==> config.mk <==
export PLATFORM = asap7
export DESIGN_NAME = array_div_issue_capture
export DESIGN_NICKNAME = d
export VERILOG_FILES = /design/src/rtl/array_div_issue_capture_pkg.sv /design/src/rtl/array_div_issue_capture.sv
export SDC_FILE = /design/constraint.sdc
export NUM_CORES = 1
export LEC_CHECK = 0
export BUFFER_PORTS_ARGS = -buffer_cell BUFx4_ASAP7_75t_R
export CAP_MARGIN = 20
export CORE_AREA = 1.5 1.5 9.5 9.7
export CORNER = BC
export DETAILED_ROUTE_END_ITERATION = 16
export DIE_AREA = 0 0 11 11.2
export GPL_TIMING_DRIVEN = 1
export PLACE_DENSITY = 0.83
export SLEW_MARGIN = 20
export SYNTH_ARGS = -nofsm -noshare
export SYNTH_HDL_FRONTEND = slang
export SYNTH_SLANG_ARGS = --single-unit
==> constraint.sdc <==
# times in ps, capacitances in fF
create_clock -name clk -period 346 [get_ports clk]
set_clock_uncertainty 5 [all_clocks]
set_input_delay 34.6 -clock clk [delete_from_list [all_inputs] [get_ports clk]]
set_output_delay 34.6 -clock clk [all_outputs]
set_load 1 [all_outputs]
==> src/rtl/array_div_issue_capture_pkg.sv <==
// Shared constants for the array divider issue/capture front end.
package array_div_issue_capture_pkg;

   // Controller state encoding
   localparam logic [1:0] ST_IDLE   = 2'd0;
   localparam logic [1:0] ST_SETTLE = 2'd1;
   localparam logic [1:0] ST_DONE   = 2'd2;

   // Default geometry and timing of the 16/8 array row
   localparam int D_W_DEFAULT           = 8;
   localparam int SETTLE_CYCLES_DEFAULT = 2;

   // Quotient reported when the divisor is zero (all ones at default width)
   localparam logic [D_W_DEFAULT-1:0] DBZ_QUOTIENT = '1;

endpackage

==> src/rtl/array_div_issue_capture.sv <==
// Launches an operand pair onto an external combinational array divider,
// waits for the ripple-borrow path to settle, then captures and presents
// the quotient/remainder with divide-by-zero and overflow flags.
module array_div_issue_capture
   import array_div_issue_capture_pkg::*;
#(
   parameter int SETTLE_CYCLES = SETTLE_CYCLES_DEFAULT,
   parameter int D_W           = D_W_DEFAULT,
   parameter int N_W           = 2 * D_W
) (
   input  logic           clk,
   input  logic           rst_n,
   input  logic           in_valid,
   output logic           in_ready,
   input  logic [N_W-1:0] in_n,
   input  logic [D_W-1:0] in_d,
   output logic [N_W-1:0] div_n,
   output logic [D_W-1:0] div_d,
   input  logic [D_W-1:0] div_q,
   input  logic [D_W-1:0] div_r,
   output logic           out_valid,
   input  logic           out_ready,
   output logic [D_W-1:0] out_q,
   output logic [D_W-1:0] out_r,
   output logic           out_dbz,
   output logic           out_ovf,
   output logic           busy
);

   // Full-width all-ones quotient for the divide-by-zero result
   localparam logic [D_W-1:0] DBZ_Q = {D_W{1'b1}};
   localparam logic [3:0]     CNT_LOAD = 4'(SETTLE_CYCLES - 1);

   logic [1:0]     state_q, state_d;
   logic [3:0]     cnt_q, cnt_d;
   logic [N_W-1:0] div_n_q, div_n_d;
   logic [D_W-1:0] div_d_q, div_d_d;
   logic           ovf_r_q, ovf_r_d;
   logic [D_W-1:0] out_q_q, out_q_d;
   logic [D_W-1:0] out_r_q, out_r_d;
   logic           out_dbz_q, out_dbz_d;
   logic           out_ovf_q, out_ovf_d;

   assign in_ready  = (state_q == ST_IDLE);
   assign out_valid = (state_q == ST_DONE);
   assign busy      = (state_q != ST_IDLE);
   assign div_n     = div_n_q;
   assign div_d     = div_d_q;
   assign out_q     = out_q_q;
   assign out_r     = out_r_q;
   assign out_dbz   = out_dbz_q;
   assign out_ovf   = out_ovf_q;

   // Next-state logic: accept, settle countdown, capture, output handshake
   always_comb begin
      state_d   = state_q;
      cnt_d     = cnt_q;
      div_n_d   = div_n_q;
      div_d_d   = div_d_q;
      ovf_r_d   = ovf_r_q;
      out_q_d   = out_q_q;
      out_r_d   = out_r_q;
      out_dbz_d = out_dbz_q;
      out_ovf_d = out_ovf_q;
      case (state_q)
         ST_IDLE: begin
            if (in_valid) begin
               div_n_d = in_n;
               div_d_d = in_d;
               // Quotient fits in D_W bits only if the high half is below the divisor
               ovf_r_d = (in_d != '0) && (in_n[N_W-1:D_W] >= in_d);
               if (in_d == '0) begin
                  // Nothing to wait for: the array result is meaningless here
                  state_d   = ST_DONE;
                  out_q_d   = DBZ_Q;
                  out_r_d   = in_n[D_W-1:0];
                  out_dbz_d = 1'b1;
                  out_ovf_d = 1'b0;
               end else begin
                  state_d = ST_SETTLE;
                  cnt_d   = CNT_LOAD;
               end
            end
         end
         ST_SETTLE: begin
            if (cnt_q == 4'd0) begin
               // Array outputs are taken as-is, even when the quotient overflowed
               out_q_d   = div_q;
               out_r_d   = div_r;
               out_dbz_d = 1'b0;
               out_ovf_d = ovf_r_q;
               state_d   = ST_DONE;
            end else begin
               cnt_d = cnt_q - 4'd1;
            end
         end
         ST_DONE: begin
            if (out_ready) begin
               state_d = ST_IDLE;
            end
         end
         default: state_d = ST_IDLE;
      endcase
   end

   // State and datapath registers with synchronous active-low reset
   always_ff @(posedge clk) begin
      if (!rst_n) begin
         state_q   <= ST_IDLE;
         cnt_q     <= 4'd0;
         div_n_q   <= '0;
         div_d_q   <= '0;
         ovf_r_q   <= 1'b0;
         out_q_q   <= '0;
         out_r_q   <= '0;
         out_dbz_q <= 1'b0;
         out_ovf_q <= 1'b0;
      end else begin
         state_q   <= state_d;
         cnt_q     <= cnt_d;
         div_n_q   <= div_n_d;
         div_d_q   <= div_d_d;
         ovf_r_q   <= ovf_r_d;
         out_q_q   <= out_q_d;
         out_r_q   <= out_r_d;
         out_dbz_q <= out_dbz_d;
         out_ovf_q <= out_ovf_d;
      end
   end

endmodule

# After elaboration in Yosys (flattened, before gate mapping)
# Index checks and enable logic that the tools add are counted.
dict set report totals {
  output_inout_bits 45
  inputBits 44
  elab_cells 55
  regBits 49
}
dict set report op_classes {
  magnitude_cmp 1
  n_mux 25
  addsub 1
  eq_ne 8
  reduce_logical 11
}
# operator count
set op_table {}
lappend op_table {{$mux 8} 6}
lappend op_table {{$pmux 8 s2} 2}
lappend op_table {{$mux 4} 3}
lappend op_table {{$ge 8x8->1} 1}
lappend op_table {{$logic_not 8->1} 1}
lappend op_table {{$mux 2} 4}
lappend op_table {{$ne 2x2->1 const B} 4}
lappend op_table {{$pmux 4 s2} 1}
lappend op_table {{$reduce_and 4->1} 2}
lappend op_table {{$reduce_bool 8->1} 1}
lappend op_table {{$mux 1} 6}
lappend op_table {{$pmux 2 s3} 1}
lappend op_table {{$logic_not 4->1} 1}
lappend op_table {{$ne 2x1->1 const B} 2}
lappend op_table {{$pmux 1 s2} 2}
lappend op_table {{$reduce_bool 2->1} 2}
lappend op_table {{$sub 4x1->4 const B} 1}
lappend op_table {{$reduce_and 3->1} 1}
lappend op_table {{$eq 2x1->1 const B} 1}
lappend op_table {{$eq 2x2->1 const B} 1}
lappend op_table {{$logic_not 2->1} 1}
lappend op_table {{$reduce_and 2->1} 1}
lappend op_table {{$logic_and 1x1->1} 1}

# Logic depth before layout (Yosys ltp)
# Gate-level depths: netlist of run 1.
dict set report logic_depth {
  word_depth 4
  mapped_depth 7
  depth_no_buf 5
}

# Worst setup path before layout of run 1
# Ideal clock, no wire load.
dict set report synth_timing {
  path_type {reg2reg}
  start {reg cnt_q[0]}
  end {reg out_ovf_q, in the netlist out_ovf}
  period_less_slack_ps 184.0
  setup_time_ps 15.0
  path_stages_with_launch 7
  arrival_time_ps 164.0
  slack_ps 162.0
  n_path_buf 2
  t_required_ps 326.0
  path_cell_list {DFFHQNx1 > NAND2x1 > OR5x1 > BUFx3 > BUFx6f > OAI22x1 > AND2x2}
}
dict set report synth_between {
  elab_chain_cells 3
}
# item line_no
set synth_rtl {}
lappend synth_rtl {{start, declared} array_div_issue_capture.sv:35} ;# logic [3:0] cnt_q, cnt_d;
lappend synth_rtl {{start signal, assigned} array_div_issue_capture.sv:120} ;# cnt_q <= cnt_d;
lappend synth_rtl {{$logic_not 4->1} array_div_issue_capture.sv:86} ;# if (cnt_q == 4'd0) begin
lappend synth_rtl {{$ne 2x2->1 (no source line)} -}
lappend synth_rtl {{$reduce_and 4->1 (no source line)} -}
lappend synth_rtl {{end signal, assigned} array_div_issue_capture.sv:127} ;# out_ovf_q <= out_ovf_d;
lappend synth_rtl {{end, declared} array_div_issue_capture.sv:42} ;# logic out_ovf_q, out_ovf_d;
# Every way passes these cells.
# A chain may end at the register's enable or synchronous reset.

# Worst setup path in the final report of run 1
dict set report layout_timing {
  start {reg state_q[1]}
  end {reg out_r_q[4], in the netlist out_r[4]}
}
dict set report layout_between {
  elab_chain_cells 3
  elab_cells_between_ends 8
  classes_between {eq/ne (4); mux (1); reduce/logical (3)}
}
# item line_no
set layout_rtl {}
lappend layout_rtl {{start, declared} array_div_issue_capture.sv:34} ;# logic [1:0] state_q, state_d;
lappend layout_rtl {{start signal, assigned} array_div_issue_capture.sv:119} ;# state_q <= state_d;
lappend layout_rtl {{$eq 2x1->1 or $logic_not 2->1 (tied branches)} array_div_issue_capture.sv:65} ;# case (state_q)
lappend layout_rtl {{$ne 2x2->1 (no source line) (tied with other cells)} -}
lappend layout_rtl {{$reduce_and 4->1 (no source line)} -}
lappend layout_rtl {{end signal, assigned} array_div_issue_capture.sv:125} ;# out_r_q <= out_r_d;
lappend layout_rtl {{end, declared} array_div_issue_capture.sv:40} ;# logic [D_W-1:0] out_r_q, out_r_d;
# Several ways; a longest one is shown, not always the timed one.

==> results.md, run 1 <==
* Initial Utilization at 54.4%
* Post-synthesis sequential area ratio at 42.2%
* Die H at 11.2 um
* Max_slew headroom at 65.1%
* Crit-path cells: INVx1, OR5x1, NAND2x2, OA211x2
* DRC viols at 0
* Clock-pin slew on the worst setup and hold paths at 31 ps
* Yosys top cell area share at 42.2%
* RR Startpoint: state_q[1]$_SDFFE_PN0P_
* Final Max Slew Viols at 0
* TritonRoute pass-1 iters at 4
* Critical hold path startpoint: out_ready
* Die width at 11 um
* Die Area at 123 sq um
* H-Tree Depth at 2
* Fin crit share at 77.7%
* Peak supply drop at 3.51 mV
* Gate Count Post-Synth at 266
* Vias in the first global route at 2516
* Mean Syn Cell Area at 0.127 sq um
* WP data required at 374 ps
* Setup TNS Final at 0 ps
* CP arrival at 297 ps
* Setup Crit Path Kind: reg -> reg
* Routed wl M3 at 326 um
* Worst Path Max Fanout at 20
* Worst setup SP type: flop
* Gp weighted congestion at 0.511
* Register-to-register setup slack at 77 ps
* Cts bufs inserted at 5
* Final Setup Violations at 0
* FF-to-FF path depth at 4
* DRT Wirelength at 751 um
* Synthesized area at 33.8 sq um
* Number of routed nets with antenna violations at 0
* Max stage delay on crit path at 81 ps
* Total GRT Usage at 7.52%
* Total number of vias at 2661
* ANT cells at 0
* WL M4 at 71 um
* Netlist cell types at 30
* PD cells at 12000 nW/um^2
* First-pass GRT wire length at 1.22 mm
* Synth Net Count at 310
* Core area at 62.2 sq um
* Share of layout cells above drive strength 1 at 56.1%
* Synth warn at 1
* Setup repair after global routing missed its margin: no
* Hpwl dp at 588 um
* Most common cell after layout, fill and taps aside: BUFx4
* # port buffers at 88
* Power Total at 0.529 mW
* Final hold viol count at 0
* Area Overhead vs Synth at 29.9%
* I/O pin cnt at 89
* WL M2 at 295 um
* Static leakage at 28.3 nW
* Clk sinks at 49
* Fill count at 317
* Avg WL per Cell at 1.86 um
* Root buf cell: BUFx2
* Number of max-cap violations at 0
* TritonCTS clock tree: built
* Clock tree buffer depth at 2
* Hold-fix buffer count after cts at 0
* Worst Tran Pin Value at 112 ps
* Most frequent cells in the layout: 88 x BUFx4, 59 x INVx1, 49 x DFFHQNx1
* Hold Path Depth at 3
* Synth area leaders: DFFHQNx1 42%, OA211x2 13%, INVx1 7.6%, OR2x2 6.5%, OA21x2 5.7%
* Later-pin clock latency in the skew report at 41 ps
* Largest area contributor in the netlist: DFFHQNx1
* Worst reg2reg path endpoint: out_r[4]$_SDFFE_PN0P_
* Final nets at 389
* Initial drt markers at 72
* Cell Rows at 29
* Grt total ovfl at 0
* Worst Hold Class: in -> reg
* Setup bufs post-CTS at 0
* FMAX at 3720 MHz
* Minimum clock period after layout at 269 ps
* Slowest CP cell: DFFHQNx1
* Yosys reg bits at 49
* PostCTS Resize Cnt at 0
* Outcome: finished, final reports clean
* Largest net degree at the start of global routing at 49
* Endpoint class of the critical path: flop
* Hold worst-path end: state_q[1]$_SDFFE_PN0P_
* Mean number of vias per cell at 6.59
## layout make-up
class                      count  area [sq um]  area share [%]
timing repair buffer          89          9.07            20.6
sequential                    49          14.3            32.5
inverter                      60          2.64            6.01
multi-input combinational    140          15.4            35.1
clock buffer                   8         0.831            1.89
tap                           58          1.69            3.85
## sequential cells by signal, summed over array words and instances, names as in the netlist
| name | flops |
|---|---|
| out_r | 8 |
| out_ovf | 1 |
| div_n | 16 |
| out_dbz | 1 |
| cnt_q | 4 |
| out_q | 8 |
| state_q | 2 |
| div_d | 8 |
| ovf_r_q | 1 |
## critical path, delay by kind of cell, from the launching register on
family / cells / cell delay (ps)
buffers and inverters: 1 / 16
DFF: 1 / 81
and+or+nand+nor: 2 / 127
AOI/OAI and AO/OA: 1 / 29
## through the flow
step / instance area (sq um) / utilization, % / hold WS [ps] / setup WS (ps) / std cells
6_report: 43.9 / 70.7 / 8.22 / 77.1 / 404
3_5_place_dp: 43.1 / 69.3 / 40.9 / 79.6 / 396
4_1_cts: 43.9 / 70.7 / 7.69 / 78.5 / 404
2_1_floorplan: 33.8 / - / 37.4 / 162 / 266
5_1_grt: 43.9 / 70.7 / 7.50 / 63.3 / 404
3_3_place_gp: 43.1 / 69.3 / 40.5 / 83.1 / 396
## how the worst max path moves through the flow
stage	endpoint	startpoint	depth (start not counted)
finish	out_r[4]$_SDFFE_PN0P_	state_q[1]$_SDFFE_PN0P_	4
global placement	out_r[2]$_SDFFE_PN0P_	state_q[1]$_SDFFE_PN0P_	4
global route	out_r[4]$_SDFFE_PN0P_	state_q[1]$_SDFFE_PN0P_	4
floorplan	out_ovf$_SDFFE_PN0P_	cnt_q[0]$_SDFFE_PN0P_	6
CTS	out_r[7]$_SDFFE_PN0P_	state_q[1]$_SDFFE_PN0P_	4
detailed placement	out_r[0]$_SDFFE_PN0P_	state_q[1]$_SDFFE_PN0P_	4
## kinds of logic (layout without fill, tap and decap cells)
logic type / count (synthesis) / count (layout) / share of synthesized area, %
flip-flops: 49 / 49 / 42.2
AND/OR/NAND/NOR: 62 / 62 / 17.4
AO/OA/AOI/OAI: 75 / 75 / 26.8
XOR/XNOR: 3 / 3 / 1.42
buffers and inverters: 77 / 157 / 12.2
## metal layers
metal	share of wire (%)	GRT usage (%)	up-vias
M2	39	17.0	1384
M1	-	-	1045
M5	7.9	3.63	0
M4	9.5	2.97	52
M7	0	0	-
M6	0	0	0
M3	43	13.3	180
## synth_stat cells, drive strengths merged
cell    number
INV         60
DFFHQN      49
OA211       39
OR2         25
OA21        19
BUF         17
AND3        11
AO221        8
NAND2        7
AND2         5
OR3          4
NOR2         3
XNOR2        3
AO22         2
AOI211       2
OAI22        2
OR4          2
AND4         1
AND5         1
AOI21        1
NAND3        1
NOR3         1
OA221        1
OA22         1
OR5          1
## power by group
| part | switching, mW | total, mW | internal [mW] |
|---|---|---|---|
| logic | 0.0621 | 0.154 | 0.0915 |
| registers | 0.00970 | 0.254 | 0.244 |
| clock network | 0.0677 | 0.121 | 0.0533 |
Power figures use the tool's default switching activity.
==> inputs of run 2 (changes only) <==
CORE_AREA = 1.5 1.5 9.8 10   (was 1.5 1.5 9.5 9.7)
DIE_AREA = 0 0 11.3 11.5   (was 0 0 11 11.2)
PLACE_DENSITY = 0.78   (was 0.83)
clock period = 270 ps   (was 346 ps; I/O delays follow)
==> run 2 against run 1 <==
Net effect:
- critical path depth unchanged
- clock power up 83%
- worst setup slack worse by 33 ps
- hold slack lost 0.84 ps
- largest cell class unchanged
==> results.md, run 2 (same netlist as run 1, synthesis figures left out) <==
* Outcome: finished, final reports clean
* Root buf cell: BUFx2
* Total GRT Usage at 7.00% (-0.52 points)
* Number of max-cap violations at 0 (unchanged)
* Buf/Inv on CP at 0 (-1)
* Vias in the first global route at 2451 (-2.6%)
* TritonCTS clock tree: built
* Worst setup SP type: flop
* Max reg flops at 16 (unchanged)
* Clk sinks at 49 (unchanged)
* Most common cell after layout, fill and taps aside: BUFx4
* Max_slew headroom at 74.6% (+9.5 points)
* Setup repair after global routing missed its margin: no
* H-Tree Depth at 2 (unchanged)
* TritonRoute pass-1 iters at 4 (unchanged)
* DRC viols at 0 (unchanged)
* PD cells at 16600 nW/um^2 (+38%)
* Crit-path cells: NAND2x1, OR5x1, NAND2x2, OA211x2
* Clock-pin slew on the worst setup and hold paths at 35 ps (+3 ps)
* Slowest CP cell: OR5x1
* Worst Path Max Fanout at 17 (-15%)
* Avg WL per Cell at 1.83 um (-1.7%)
* Cts bufs inserted at 5 (unchanged)
* Share of layout cells above drive strength 1 at 56.6% (+0.50 points)
* Peak supply drop at 4.55 mV (+30%)
* Dpl cell area at 43.5 sq um (+0.88%)
* Core area at 69.2 sq um (+11%)
* Most frequent cells in the layout: 88 x BUFx4, 59 x INVx1, 49 x DFFHQNx1
* Worst Hold Class: in -> reg
* Die Area at 130 sq um (+5.5%)
* Fin crit share at 83.8% (+6.1 points)
* Mean number of vias per cell at 6.43 (-2.3%)
* CP arrival at 255 ps (-41 ps)
* WP data required at 299 ps (-75 ps)
* Setup TNS Final at 0 ps (unchanged)
* Worst slack, placed at 46.7 ps (-32.9 ps)
* Hpwl dp at 591 um (+0.54%)
* Total number of vias at 2650 (-0.41%)
* Initial Utilization at 48.9% (-5.5 points)
* Final hold viol count at 0 (unchanged)
* Critical path startpoint: cnt_q[0]$_SDFFE_PN0P_
* Number of routed nets with antenna violations at 0 (unchanged)
* Endpoint class of the critical path: flop
* Initial drt markers at 64 (-11%)
* DRT Wirelength at 753 um (+0.27%)
* PostCTS Resize Cnt at 0 (unchanged)
* # port buffers at 88 (unchanged)
* Final Setup Violations at 0 (unchanged)
* Clock tree buffer depth at 2 (unchanged)
* Later-pin clock latency in the skew report at 42 ps (about the same)
* Largest net degree at the start of global routing at 49 (unchanged)
* Cell Rows at 31 (+6.9%)
* Setup Crit Path Kind: reg -> reg
* FMAX at 4420 MHz (+19%)
* Grt total ovfl at 0 (unchanged)
* ANT cells at 0 (unchanged)
* Post-Layout Inst Area at 44.9 sq um (+2.1%)
* Finished Core Util at 64.9% (-5.8 points)
* Fill count at 364 (+15%)
* Die H at 11.5 um (+2.7%)
* Top delay family on crit path: simple AND/OR/NAND/NOR gates
* Setup bufs post-CTS at 0 (unchanged)
* Setup ws final at 43.8 ps (-33.3 ps)
* First-pass GRT wire length at 1.18 mm (-3.3%)
* Static leakage at 29.2 nW (+3.2%)
* Final nets at 393 (+1.0%)
* Area Overhead vs Synth at 32.6%
* Critical hold path startpoint: div_q[2]
* Die width at 11.3 um (+2.7%)
* Final Max Slew Viols at 0 (unchanged)
* Gp weighted congestion at 0.522 (+2.3%)
* RR Startpoint: cnt_q[0]$_SDFFE_PN0P_
* Max stage delay on crit path at 66 ps (-14 ps)
* I/O pin cnt at 89 (unchanged)
* Minimum clock period after layout at 226 ps (-42.7 ps)
* Worst Tran Pin Value at 81.3 ps (-30.5 ps)
## run 2: cell count changes in the layout (fill, tap and decap cells not counted)
cell,before,now
BUFx4f,2,0
BUFx3,1,4
BUFx12,1,0
BUFx24,0,2
BUFx2,5,7
## run 2: worst paths after layout
path / to / slack, ps / depth (start not counted)
worst min-delay path: out_q[2]$_SDFFE_PN0P_ / 7 / 3
worst min register to register: out_q[5]$_SDFFE_PN0P_ / 43 / 2
worst max register to register: out_r[4]$_SDFFE_PN0P_ / 44 / 4
worst max-delay path: out_r[4]$_SDFFE_PN0P_ / 44 / 4
## run 2: area by class of cell
class                           count  area (sq um)  share of cell area (%)
Sequential cell                    49          14.3                    31.8
Inverter                           60          2.64                    5.88
Multi-Input combinational cell    140          15.4                    34.4
Timing Repair Buffer               93          9.40                    21.0
Tap cell                           62          1.81                    4.03
Clock buffer                        8          1.31                    2.92
## run 2: worst min-delay path, delay by kind of cell
family	cells	cell delay (ps)
buffers and inverters	1	16
AOI/OAI and AO/OA	2	27
## run 2: layer usage
| layer | global-route usage [%] | part of all wire (%) | vias up | routed length [um] |
|---|---|---|---|---|
| M1 | - | - | 1053 | - |
| M2 | 16.1 | 39 | 1360 | 291 |
| M3 | 12.6 | 43 | 182 | 323 |
| M4 | 2.64 | 11 | 55 | 84 |
| M5 | 3.20 | 7.0 | 0 | 53 |
| M6 | 0 | 0 | 0 | 0 |
| M7 | 0 | 0 | - | 0 |
## run 2: power breakdown
group / switching, mW / internal (mW)
Combinational: 0.0809 / 0.119
Sequential: 0.0112 / 0.313
Clock: 0.0923 / 0.129
Total: 0.184 / 0.561
## run 2: through the flow
stage | hold slack [ps] | power (mW) | std cells
6_report | 7.39 | 0.746 | 412
5_1_grt | 5.33 | 0.765 | 412
4_1_cts | 0.0400 | 0.748 | 411
3_5_place_dp | 41.3 | 0.536 | 403
3_3_place_gp | 40.8 | 0.534 | 403
2_1_floorplan | 29.8 | 0.456 | 266
## run 2: repair_timing
action | CTS | global route
setup endpoints to repair | 0 | 0
endpoints found under the hold margin | 0 | 1
hold buffers | 0 | 1
==> inputs of run 3 (changes only) <==
clock period = 230 ps   (was 270 ps; I/O delays follow)
==> run 3 against run 2 <==
Net effect:
- power is 5.2% higher
- critical path type unchanged
- die area stayed put
- final cell count is 0.49% higher
- sequential share of layout area is 0.19 points higher
- sequential power is 17% higher
- routed wire length stayed put
- largest cell class unchanged
- largest power group unchanged
- critical path depth is 1 higher
- global-route usage hardly changed
- via count is 0.79% lower
- combinational power is 20% higher
- first-iteration DRC count is 7.8% higher
==> results.md, run 3 (same netlist as run 1, synthesis figures left out) <==
* Top Metal Used: M5
* Placed Cells at 406 (+0.74%)
* ANT cells at 0 (unchanged)
* FMAX at 4670 MHz (+5.5%)
* Clock tree buffer depth at 2 (unchanged)
* Mean number of vias per cell at 6.35 (-1.3%)
* Total number of vias at 2629 (-0.79%)
* RR Startpoint: state_q[1]$_SDFFE_PN0P_
* Max_slew headroom at 78.6% (+3.9 points)
* Routed wl M3 at 346 um (+7.1%)
* Gp weighted congestion at 0.521 (-0.15%)
* Worst Hold Class: in -> reg
* Multi-input gate area at 15.4 sq um (unchanged)
* Vias in the first global route at 2496 (+1.8%)
* Peak supply drop at 4.42 mV (-2.7%)
* Hpwl dp at 580 um (-2.0%)
* Setup TNS Final at 0 ps (unchanged)
* Fill count at 382 (+4.9%)
* Final Max Slew Viols at 0 (unchanged)
* Crit-path cells: BUFx3, NAND3x2, OR3x2, NAND2x2, OA211x2
* Number of max-cap violations at 0 (unchanged)
* Critical path startpoint: state_q[1]$_SDFFE_PN0P_
* Grt total ovfl at 0 (unchanged)
* Largest net degree at the start of global routing at 49 (unchanged)
* WP depth at 5 (+1)
* Dpl cell area at 43.9 sq um (+0.87%)
* TritonRoute pass-1 iters at 3 (-1)
* Setup repair after global routing missed its margin: no
* WL M4 at 69 um (-18%)
* I/O pin cnt at 89 (unchanged)
* Endpoint class of the critical path: flop
* Finished Core Util at 64.5% (-0.38 points)
* Critical Path End: out_r[3]$_SDFFE_PN0P_
* Worst Path Max Fanout at 17 (unchanged)
* Total GRT Usage at 7.03% (+0.034 points)
* Later-pin clock latency in the skew report at 41 ps (about the same)
* DRT Wirelength at 753 um (unchanged)
* Initial drt markers at 69 (+7.8%)
* Root buf cell: BUFx2
* Slowest CP cell: DFFHQNx1
* Die width at 11.3 um (unchanged)
* FF-to-FF path depth at 5 (+1)
* Non-filler instance count after layout at 414 (+0.49%)
* Fin crit share at 93.2% (+9.4 points)
* Top delay family on crit path: simple AND/OR/NAND/NOR gates
* Post-Layout Inst Area at 44.6 sq um (-0.59%)
* WP data required at 259 ps (-40 ps)
* Worst setup SP type: flop
* Final hold viol count at 0 (unchanged)
* Share of layout cells above drive strength 1 at 56.8% (+0.25 points)
* Sequential cell area at 14.3 sq um (unchanged)
* WL M2 at 290 um (-0.34%)
* H-Tree Depth at 2 (unchanged)
* # port buffers at 88 (unchanged)
* Clock-pin slew on the worst setup and hold paths at 32 ps (-2 ps)
* Outcome: finished, final reports clean
* Minimum clock period after layout at 214 ps (-11.9 ps)
* Final nets at 396 (+0.76%)
* PD cells at 17600 nW/um^2 (+5.8%)
* Register-to-register setup slack at 16 ps (-28 ps)
* Setup Crit Path Kind: reg -> reg
* Core area at 69.2 sq um (unchanged)
* Worst Tran Pin Value at 68.6 ps (-12.6 ps)
* PostCTS Resize Cnt at 0 (unchanged)
* Die H at 11.5 um (unchanged)
* Static leakage at 29.0 nW (-0.57%)
* Cell Rows at 31 (unchanged)
* Final Setup Violations at 0 (unchanged)
* Max stage delay on crit path at 55 ps (-12 ps)
* TritonCTS clock tree: built
* Most frequent cells in the layout: 88 x BUFx4, 59 x INVx1, 49 x DFFHQNx1
* Cts bufs inserted at 5 (unchanged)
* Worst reg2reg path endpoint: out_r[3]$_SDFFE_PN0P_
* Initial Utilization at 48.9% (unchanged)
* Buf/Inv on CP at 1 (+1)
* Critical hold path startpoint: div_q[5]
* CP arrival at 243 ps (-12 ps)
* Clk sinks at 49 (unchanged)
* Most common cell after layout, fill and taps aside: BUFx4
* Area Overhead vs Synth at 31.9%
* Setup bufs post-CTS at 0 (unchanged)
* DRC viols at 0 (unchanged)
* Max reg flops at 16 (unchanged)
* Number of routed nets with antenna violations at 0 (unchanged)
* First-pass GRT wire length at 1.19 mm (+0.42%)
* Die Area at 130 sq um (unchanged)
* Avg WL per Cell at 1.82 um (-0.48%)
==> run 3: changes by cell type in the layout (fill, tap and decap cells not counted) <==
cell	change
BUFx3	+1
BUFx24	-2
BUFx2	-1
BUFx12	+1
INVx3	+1
BUFx6f	+2
==> run 3: routing by layer <==
layer	vias to the layer above	global-route usage [%]
M1	1058	-
M2	1346	15.5
M3	173	13.3
M4	52	2.76
M5	0	2.95
M6	0	0
M7	-	0
==> run 3: timing repair <==
action                                 CTS  global route
hold buffers                             1             0
endpoints found under the hold margin    1             0
setup endpoints to repair                0             0
==> run 3: worst reg2reg max path, stage delays in order (launching register included) <==
cell and delay (ps):
DFFHQNx1 55, BUFx3 22, NAND3x2 17, OR3x2 45, NAND2x2 32, OA211x2 33
==> run 3: worst min-delay path by stage <==
stage / endpoint / slack (ps) / depth (start not counted)
6_report: out_q[5]$_SDFFE_PN0P_ / 4 / 3
5_1_grt: out_q[5]$_SDFFE_PN0P_ / 2 / 3
4_1_cts: out_q[5]$_SDFFE_PN0P_ / 4 / 3
3_5_place_dp: out_q[7]$_SDFFE_PN0P_ / 41 / 2
3_3_place_gp: out_q[0]$_SDFFE_PN0P_ / 41 / 2
2_1_floorplan: state_q[1]$_SDFFE_PN0P_ / 26 / 2
==> run 3: through the flow <==
step                      power (mW)  worst slack, ps  hold WS (ps)
after CTS                      0.789             17.2          4.01
after detailed placement       0.633             17.5          41.1
after global placement         0.632             21.8          41.2
after global routing           0.806             8.90          1.58
after floorplan                0.536             46.0          25.8
final                          0.784             15.7          4.06
==> run 3: where the power goes <==
| part | switching, mW | total, mW | internal (mW) |
|---|---|---|---|
| combinational | 0.0966 | 0.240 | 0.144 |
| clock | 0.102 | 0.164 | 0.0619 |
| sequential | 0.0127 | 0.380 | 0.368 |
==> run 3: area by class of cell <==
type / instances / share of cell area, %
Multi-Input combinational cell: 140 / 34.6
Sequential cell: 49 / 32.0
Timing Repair Buffer: 96 / 21.9
Inverter: 60 / 5.92
Tap cell: 62 / 4.05
Clock buffer: 6 / 1.34
Clock inverter: 1 / 0.163
